File: src/rtl/bus_pkg.sv
// Shared definitions for the external-bus sequencer.
//   PH_*     : phase codes presented on pin_phase (0 idle, 1 addr, 2 turn, 3 data)
//   state_t  : FSM state type; encodings equal the phase codes so the state
//              register can drive pin_phase directly
//   nbeat()  : number of address beats for a given address/pin width
package bus_pkg;

  localparam logic [1:0] PH_IDLE = 2'd0;
  localparam logic [1:0] PH_ADDR = 2'd1;
  localparam logic [1:0] PH_TURN = 2'd2;
  localparam logic [1:0] PH_DATA = 2'd3;

  typedef enum logic [1:0] {
    ST_IDLE = PH_IDLE,
    ST_ADDR = PH_ADDR,
    ST_TURN = PH_TURN,
    ST_DATA = PH_DATA
  } state_t;

  function automatic int nbeat(input int addr_w, input int pin_w);
    return addr_w / pin_w;
  endfunction

endpackage

File: src/rtl/beat_shifter.sv
// Address beat shifter.
// Holds the transaction address and presents its low PIN_W bits as the
// current beat; each shift moves the next-higher beat into the low position.
//   clk   in  : clock
//   rst   in  : synchronous active-high reset, clears the register
//   load  in  : capture din (takes priority over clr/shift)
//   clr   in  : clear to zero (idle pin value)
//   shift in  : shift right by PIN_W, zero fill
//   din   in  : address to load
//   beat  out : low PIN_W bits of the register
module beat_shifter #(
  parameter int ADDR_W = 16,
  parameter int PIN_W  = 8
) (
  input  logic              clk,
  input  logic              rst,
  input  logic              load,
  input  logic              clr,
  input  logic              shift,
  input  logic [ADDR_W-1:0] din,
  output logic [PIN_W-1:0]  beat
);

  logic [ADDR_W-1:0] sr;

  always_ff @(posedge clk) begin
    if (rst) begin
      sr <= '0;
    end else if (load) begin
      sr <= din;
    end else if (clr) begin
      sr <= '0;
    end else if (shift) begin
      sr <= sr >> PIN_W;
    end
  end

  assign beat = sr[PIN_W-1:0];

endmodule

File: src/rtl/mux_bus_controller.sv
// External-bus transaction sequencer between the CPU core and the pin groups.
// Accepts one request, serialises the address onto pin_out (low beat first),
// optionally idles TURN_CYC turnaround cycles, then runs one data phase on the
// bidirectional pins (drive on write, sample on read) until ext_rdy or a
// wait timeout, and reports completion with a one-cycle rsp_valid pulse.
//   clk, rst                  : clock, synchronous active-high reset
//   req_valid/ready           : request handshake; req_rw 0=read 1=write
//   req_addr, req_wdata       : request address and write data
//   rsp_valid/rdata/err       : completion pulse, read data (held), timeout flag
//   ext_rdy                   : external device ready during data phase
//   pin_out                   : address beats, zero when idle
//   pin_phase                 : 0 idle, 1 addr, 2 turn, 3 data
//   uio_in/uio_out/uio_oe     : bidirectional pin group
module mux_bus_controller
  import bus_pkg::*;
#(
  parameter int ADDR_W   = 16,
  parameter int DATA_W   = 8,
  parameter int PIN_W    = 8,
  parameter int TURN_CYC = 1,
  parameter int WAIT_MAX = 15
) (
  input  logic              clk,
  input  logic              rst,
  input  logic              req_valid,
  output logic              req_ready,
  input  logic              req_rw,
  input  logic [ADDR_W-1:0] req_addr,
  input  logic [DATA_W-1:0] req_wdata,
  output logic              rsp_valid,
  output logic [DATA_W-1:0] rsp_rdata,
  output logic              rsp_err,
  input  logic              ext_rdy,
  output logic [PIN_W-1:0]  pin_out,
  output logic [1:0]        pin_phase,
  input  logic [PIN_W-1:0]  uio_in,
  output logic [PIN_W-1:0]  uio_out,
  output logic [PIN_W-1:0]  uio_oe
);

  localparam int NBEAT  = nbeat(ADDR_W, PIN_W);
  localparam int BEAT_W = $clog2(NBEAT + 1);
  localparam int TURN_W = 2;
  localparam int WAIT_W = (WAIT_MAX > 0) ? $clog2(WAIT_MAX + 1) : 1;
  localparam logic [WAIT_W-1:0] WAIT_SAT = WAIT_W'((WAIT_MAX > 0) ? WAIT_MAX : 1);

  state_t              state;
  state_t              state_nxt;
  logic [BEAT_W-1:0]   beat_cnt;
  logic [TURN_W-1:0]   turn_cnt;
  logic [WAIT_W-1:0]   wait_cnt;
  logic                rw_q;
  logic [DATA_W-1:0]   wdata_q;
  logic                accept;
  logic                beat_last;
  logic                turn_last;
  logic                timeout;
  logic                done;

  assign accept    = req_valid && req_ready;
  assign beat_last = (beat_cnt == BEAT_W'(NBEAT - 1));
  assign turn_last = (turn_cnt == TURN_W'(TURN_CYC - 1));
  // ext_rdy is checked before timeout, so a ready on the last allowed cycle succeeds
  assign timeout   = (WAIT_MAX > 0) && (wait_cnt == WAIT_W'(WAIT_MAX - 1));
  assign done      = (state == ST_DATA) && (ext_rdy || timeout);

  always_comb begin
    state_nxt = state;
    case (state)
      ST_IDLE: if (req_valid) state_nxt = ST_ADDR;
      ST_ADDR: begin
        if (beat_last) begin
          if (TURN_CYC > 0) state_nxt = ST_TURN;
          else              state_nxt = ST_DATA;
        end
      end
      ST_TURN: if (turn_last) state_nxt = ST_DATA;
      ST_DATA: if (ext_rdy || timeout) state_nxt = ST_IDLE;
      default: state_nxt = ST_IDLE;
    endcase
  end

  always_ff @(posedge clk) begin
    if (rst) begin
      state     <= ST_IDLE;
      req_ready <= 1'b1;
      rsp_valid <= 1'b0;
      rsp_err   <= 1'b0;
      rsp_rdata <= '0;
      uio_out   <= '0;
      uio_oe    <= '0;
      beat_cnt  <= '0;
      turn_cnt  <= '0;
      wait_cnt  <= '0;
      rw_q      <= 1'b0;
      wdata_q   <= '0;
    end else begin
      state     <= state_nxt;
      req_ready <= (state_nxt == ST_IDLE);
      rsp_valid <= done;
      rsp_err   <= done && !ext_rdy;
      if (done && ext_rdy && !rw_q) rsp_rdata <= uio_in;

      if (accept) begin
        rw_q    <= req_rw;
        wdata_q <= req_wdata;
      end

      // pin group is driven only while the data phase of a write is active
      if (state_nxt == ST_DATA && rw_q) begin
        uio_out <= wdata_q;
        uio_oe  <= '1;
      end else begin
        uio_out <= '0;
        uio_oe  <= '0;
      end

      // counters clear whenever the state changes and saturate otherwise
      if (state_nxt != state)                 beat_cnt <= '0;
      else if (state == ST_ADDR && !beat_last) beat_cnt <= beat_cnt + 1'b1;

      if (state_nxt != state)                 turn_cnt <= '0;
      else if (state == ST_TURN && !turn_last) turn_cnt <= turn_cnt + 1'b1;

      if (state_nxt != state)                 wait_cnt <= '0;
      else if (state == ST_DATA && !ext_rdy && wait_cnt != WAIT_SAT)
        wait_cnt <= wait_cnt + 1'b1;
    end
  end

  // shifter register doubles as the registered pin_out; it stops shifting on
  // the last beat so that beat is held through turnaround and data
  beat_shifter #(
    .ADDR_W (ADDR_W),
    .PIN_W  (PIN_W)
  ) u_beat_shifter (
    .clk   (clk),
    .rst   (rst),
    .load  (accept),
    .clr   (done),
    .shift ((state == ST_ADDR) && !beat_last),
    .din   (req_addr),
    .beat  (pin_out)
  );

  assign pin_phase = state;

endmodule

File: config.mk
export PLATFORM = ihp-sg13g2
export DESIGN_NAME = mux_bus_controller
export DESIGN_NICKNAME = d
export VERILOG_FILES = /design/src/rtl/bus_pkg.sv /design/src/rtl/beat_shifter.sv /design/src/rtl/mux_bus_controller.sv
export SDC_FILE = /design/constraint.sdc
export NUM_CORES = 1
export LEC_CHECK = 0
export BUFFER_PORTS_ARGS = -buffer_cell sg13g2_buf_1
export CAP_MARGIN = 25
export CORE_ASPECT_RATIO = 1.4
export CORE_MARGIN = 25
export CORE_UTILIZATION = 35
export DETAILED_ROUTE_END_ITERATION = 6
export HOLD_SLACK_MARGIN = 0.06
export PLACE_DENSITY = 0.57
export SYNTH_ARGS = -nofsm -noshare
export SYNTH_HDL_FRONTEND = slang
export SYNTH_SLANG_ARGS = --single-unit
export TNS_END_PERCENT = 5
File: constraint.sdc
create_clock -name clk -period 1.8 [get_ports clk]
set_input_delay 0.09 -clock clk [delete_from_list [all_inputs] [get_ports clk]]
set_output_delay 0.09 -clock clk [all_outputs]
set_load 0.005 [all_outputs]
==> results.json, run 1 <==
{
  "crit_buf_inv": 0,
  "hold_depth": 3,
  "max_freq_mhz": 772,
  "grtUsagemetal3": 0.0707,
  "syn-instance-count": 279,
  "whs_ps": 152,
  "drive_above_1_share": 0.0418,
  "power.density_nw_per_um2": 396,
  "fp.coreArea_um2": 12900,
  "ir_drop_mv": 2.48,
  "final_hold_viol_count": 0,
  "ff_latch_area_um2": 2690,
  "fin_area_um2": 6140,
  "dp.cells": 388,
  "clkTransAtPathRegs_ps": 50,
  "internal_power_w": 0.00203,
  "outcome": "completed",
  "power.share.clock": 0.181,
  "hold_path.class": "in2reg",
  "synth_seq_cells": 55,
  "yosysMostFrequentCell": "nand2_1",
  "io_buffer_count": 73,
  "relSlewSlack": 0.784,
  "cts-root-buf": "buf_4",
  "power_frac_comb": 0.099,
  "die_x_um": 148,
  "drtAntennaViolNets": 0,
  "cts_setup_buffers": 0,
  "endpoint_kind": "flip-flop",
  "netlist.area_leader.share": 0.574,
  "setup_violations": 0,
  "cts_max_path_buffers": 2,
  "setup_ws_ps": 505,
  "grt_max_degree": 9,
  "final_cells": 431,
  "fin_crit_ps": 1290,
  "r2r_cells": 4,
  "tap_cells": 0,
  "final.setup.tns_ps": 0,
  "via_per_inst": 5.06,
  "hpwl_mm": 7.61,
  "power_frac_seq": 0.720,
  "drc": 0,
  "crit_arrival_ps": 1390,
  "grtUsagemetal4": 0,
  "worst-path-stages": 4,
  "initial_core_util": 0.364,
  "fin_nets": 469,
  "multiInputGateArea_um2": 1690,
  "synthTopCellsByArea": "dfrbpq_1, nand2_1, a21oi_1",
  "crit_type": "reg2reg",
  "p_sw_frac": 0.166,
  "grt_pass1_wl_mm": 14.6,
  "io_pins": 74,
  "rsz0062_at_grt": "no",
  "drt-metal2-wl_mm": 5.40,
  "startpoint_type": "flip-flop",
  "dr.first_iter.drc_count": 127,
  "clock_skew_ps": 6.71,
  "slowest_stage": "a221oi_1",
  "drv_fanout": 0,
  "max_stage_delay_ps": 450,
  "route.metal4.wl_um": 133,
  "p_sw_w": 0.000403,
  "cts_tree": "built",
  "gp_congestion": 0.551,
  "die_area_um2": 27700,
  "grt_util_metal2": 0.130,
  "synth_ff_type": "dfrbpq_1",
  "diodes": 0,
  "wl_per_cell_um": 22.0,
  "cts_max_level": 3,
  "dp_slack_ps": 499,
  "antenna_found_initial": 0,
  "clock_sinks": 55,
  "grt_pass1_vias": 2258,
  "clock_latency_ps": 240,
  "grt_busiest_layer": "Metal2",
  "synth_top_area_cell": "dfrbpq_1",
  "num_vias": 2181,
  "wl_mm": 9.47,
  "seq_area_frac_synth": 0.574,
  "dpl_cell_area_um2": 5460,
  "first_pass_iters": 4,
  "track_usage": 0.0484,
  "fin_crit_sh": 0.719,
  "yosysWarnings": 1,
  "wl_metal3_mm": 3.94,
  "crit_fanout": 8,
  "cts_resized": 0,
  "tightest_slew_ps": 541,
  "postCtsHoldBufs": 33,
  "final_max_slew_viol_count": 0,
  "avgSynthCellArea_um2": 16.8,
  "synthTopCellsByCount": "nand2_1, dfrbpq_1, buf_1, a21oi_1, o21ai_1",
  "synthDistinctLibCells": 29,
  "die_h_um": 187,
  "cp_top_family": "compound AO/OA/AOI/OAI gates",
  "overflow": 0,
  "syn_area_um2": 4700,
  "p_leak_nw": 446,
  "fillCellCount": 779,
  "path_cells": "and3_1, a21o_1, a221oi_1, a22oi_1",
  "required_ps": 1890,
  "num_rows": 35,
  "synthToLayoutAreaGrowth_pct": 30.6,
  "drv_cap": 0,
  "cts_made_buffers": 9
}
==> power by group through the flow <==
stage               registers [W]  clock network, W  logic [W]
global route              0.00175          0.000502   0.000275
detailed placement        0.00177                 0   0.000200
finish                    0.00175          0.000440   0.000241
CTS                       0.00175          0.000466   0.000245
global placement          0.00177                 0   0.000200
floorplan                 0.00177                 0   0.000144
==> placed cells by master (no fill, tap or decap), types with 2 or more instances in the layout <==
cell and instances:
nand2_2 3, dfrbpq_1 55, nor2b_1 5, o21ai_1 18, inv_1 12, buf_4 9
dlygate4sd3_1 33, nand2b_1 10, a21oi_1 20, and3_1 2, a21o_1 4, and2_1 11
nor2_1 8, a221oi_1 5, tiehi 55, a22oi_1 8, a21oi_2 2, nand2_1 56
nor3_2 2, nor4_1 3, nand3b_1 10, nor3_1 9, buf_1 85
==> state kept, by name (all words and copies together), names as in the netlist <==
name,cells
u_beat_shifter.sr,16
rsp_rdata,8
uio_out,8
wdata_q,8
wait_cnt,4
beat_cnt,2
pin_phase,2
turn_cnt,2
req_ready,1
rsp_err,1
rsp_valid,1
rw_q,1
uio_oe,1
==> stage by stage <==
step	utilization	total power [W]
2_1_floorplan	-	0.00191
3_3_place_gp	0.424	0.00197
3_5_place_dp	0.424	0.00198
4_1_cts	0.476	0.00246
5_1_grt	0.476	0.00253
6_report	0.476	0.00243
==> routing by layer <==
layer	part of all wire	vias up
Metal5	0	-
Metal4	0.014	0
Metal3	0.42	25
Metal2	0.57	946
Metal1	-	1210
==> worst reg2reg max path, delay by kind of cell, from the launching register on <==
family             cells  stage delay (ps)
AOI/OAI and AO/OA      3              760
DFF                    1              220
and+or+nand+nor        1              170
==> cells by family after synthesis <==
logic type / after synthesis / share of synthesized area
buffers and inverters: 41 / 0.0649
and+or+nand+nor: 123 / 0.229
xor gates and xnor gates: 1 / 0.00309
other: 1 / 0.00155
muxes: 1 / 0.00386
AOI/OAI and AO/OA: 57 / 0.124
DFF: 55 / 0.574
==> layout make-up <==
class,count,area share
Sequential cell,55,0.439
Multi-Input combinational cell,182,0.276
Timing Repair Buffer,118,0.188
Tie cell,55,0.0651
Clock buffer,9,0.0213
Inverter,11,0.00976
Clock inverter,1,0.000887
==> path summary, 6_finish.rpt <==
check / to / from / slack [ps]
max: u_beat_shifter.sr[2]$_SDFFE_PP0P_ / wait_cnt[1]$_SDFFE_PP0P_ / 510
min: rsp_valid$_SDFF_PP0_ / ext_rdy / 150
max reg2reg: u_beat_shifter.sr[2]$_SDFFE_PP0P_ / wait_cnt[1]$_SDFFE_PP0P_ / 510
min reg2reg: uio_out[4]$_SDFF_PP0_ / wdata_q[4]$_SDFFE_PP0P_ / 270
Note: power is estimated with default switching activity, not from simulation.
==> run 2, diff against run 1 <==
==> constraint.sdc (replaced) <==
create_clock -name clk -period 1.2 [get_ports clk]
set_input_delay 0.06 -clock clk [delete_from_list [all_inputs] [get_ports clk]]
set_output_delay 0.06 -clock clk [all_outputs]
set_load 0.005 [all_outputs]
==> run 2 against run 1 <==
Compared with the run above: hold slack lost 75 ps; non-clock buffer count is 9 higher; cell count is 2.1% higher; worst setup slack got worse by 400 ps; largest power group unchanged; via count up 2.8%; maximum frequency increased by 19%; largest cell class unchanged; register-to-register slack lost 400 ps; critical path type unchanged.
==> results.json, run 2 (synthesized netlist as in run 1, its figures left out) <==
{
  "grt_pass1_wl_mm": 15.0,
  "clock_sinks": 55,
  "io_pins": 74,
  "final_max_slew_viol_count": 0,
  "cts_max_path_buffers": 2,
  "cts_max_level": 3,
  "route.metal4.wl_um": 178,
  "overflow": 0,
  "synthToLayoutAreaGrowth_pct": 32.2,
  "multiInputGateArea_um2": 1690,
  "max_freq_mhz": 916,
  "fp.coreArea_um2": 12900,
  "clock_latency_ps": 240,
  "crit_arrival_ps": 1210,
  "relSlewSlack": 0.896,
  "die_h_um": 187,
  "ff_latch_area_um2": 2700,
  "setup_violations": 0,
  "cts-root-buf": "buf_4",
  "diodes": 0,
  "cts_made_buffers": 9,
  "track_usage": 0.0498,
  "crit_fanout": 8,
  "largest_reg_flops": 16,
  "cp-startpoint": "wait_cnt[1]$_SDFFE_PP0P_",
  "tightest_slew_ps": 260,
  "die_area_um2": 27700,
  "drtAntennaViolNets": 0,
  "fin_nets": 478,
  "first_pass_iters": 4,
  "dr.first_iter.drc_count": 94,
  "antenna_found_initial": 0,
  "startpoint_type": "flip-flop",
  "drc": 0,
  "hold_path.class": "in2reg",
  "hpwl_mm": 7.58,
  "fin_crit_sh": 0.910,
  "wl_metal3_mm": 3.92,
  "endpoint_kind": "flip-flop",
  "final_hold_viol_count": 0,
  "via_per_inst": 5.09,
  "grt_max_degree": 9,
  "num_vias": 2241,
  "final_common_cell": "buf_1",
  "fin_crit_ps": 1090,
  "drv_cap": 0,
  "cts_tree": "built",
  "die_x_um": 148,
  "num_rows": 35,
  "final_cell_mix": "buf_1, nand2_1, tiehi",
  "initial_core_util": 0.364,
  "rsz0062_at_grt": "no",
  "hold_path_startpoint": "rst",
  "gp_congestion": 0.547,
  "regToRegStartpoint": "wait_cnt[1]$_SDFFE_PP0P_",
  "io_buffer_count": 73,
  "power.density_nw_per_um2": 591,
  "drv_fanout": 0,
  "fillCellCount": 799,
  "drive_above_1_share": 0.0500,
  "grt_pass1_vias": 2270,
  "crit_type": "reg2reg",
  "clock_skew_ps": 2.96,
  "final.setup.tns_ps": 0,
  "outcome": "completed",
  "clkTransAtPathRegs_ps": 50,
  "top_register": "u_beat_shifter.sr",
  "whs_ps": 76.9,
  "wl_per_cell_um": 22.4,
  "tap_cells": 0,
  "required_ps": 1320,
  "drt-metal2-wl_mm": 5.75,
  "ir_drop_mv": 4.47,
  "wl_mm": 9.85,
  "p_leak_nw": 437
}
run 2: changes by cell type in the layout (fill, tap and decap cells not counted), sizes merged:
cell,change
buf,+9
run 2: final timing paths:
path	cells past startpoint	slack, ps	end
hold reg to reg	1	270	uio_out[7]$_SDFF_PP0_
setup reg to reg	5	110	wait_cnt[0]$_SDFFE_PP0P_
setup / recovery	5	110	wait_cnt[0]$_SDFFE_PP0P_
hold / removal	2	80	wdata_q[4]$_SDFFE_PP0P_
run 2: area by class of cell:
type,count,share of cell area
clock buffer,9,0.0210
clock inverter,1,0.000876
inverter,11,0.00964
multi-input combinational,182,0.273
sequential,55,0.434
tie,55,0.0643
timing repair buffer,127,0.197
run 2: timing repair:
action                                 4_1_cts  5_1_grt
endpoints found under the hold margin       33        0
hold buffers                                33        0
setup endpoints to repair                    1       13
gates cloned                                 0        0
resized for setup                            1        2
setup buffers                                0        2
run 2: stage by stage:
| stage | setup slack, ps | cells | total power, W | instance area [um^2] | util |
|---|---|---|---|---|---|
| CTS | 28.1 | 438 | 0.00370 | 6190 | 0.480 |
| detailed placement | 31.7 | 395 | 0.00297 | 5510 | 0.428 |
| global route | 7.93 | 440 | 0.00381 | 6210 | 0.482 |
| finish | 108 | 440 | 0.00367 | 6210 | 0.482 |
| floorplan | 262 | 333 | 0.00287 | 5090 | - |
| global placement | 90.7 | 395 | 0.00296 | 5510 | 0.428 |
run 2: critical path: stages, from the launching register on:
cell,delay (ps)
dfrbpq_1,220
and3_1,230
nand2_2,100
a221oi_1,150
buf_1,190
nor4_1,90
run 2: where the power goes:
| part | internal [W] | switching [W] | total, W |
|---|---|---|---|
| registers | 0.00259 | 0.0000383 | 0.00263 |
| clock network | 0.000279 | 0.000388 | 0.000667 |
| logic | 0.000180 | 0.000193 | 0.000373 |
| total | 0.00305 | 0.000619 | 0.00367 |
run 2: metal layers:
layer   up-vias  track usage  part of all wire
Metal1     1225            -                 -
Metal2      972        0.141              0.58
Metal3       42       0.0681              0.40
Metal4        2            0             0.018
Metal5        -            0           0.00030
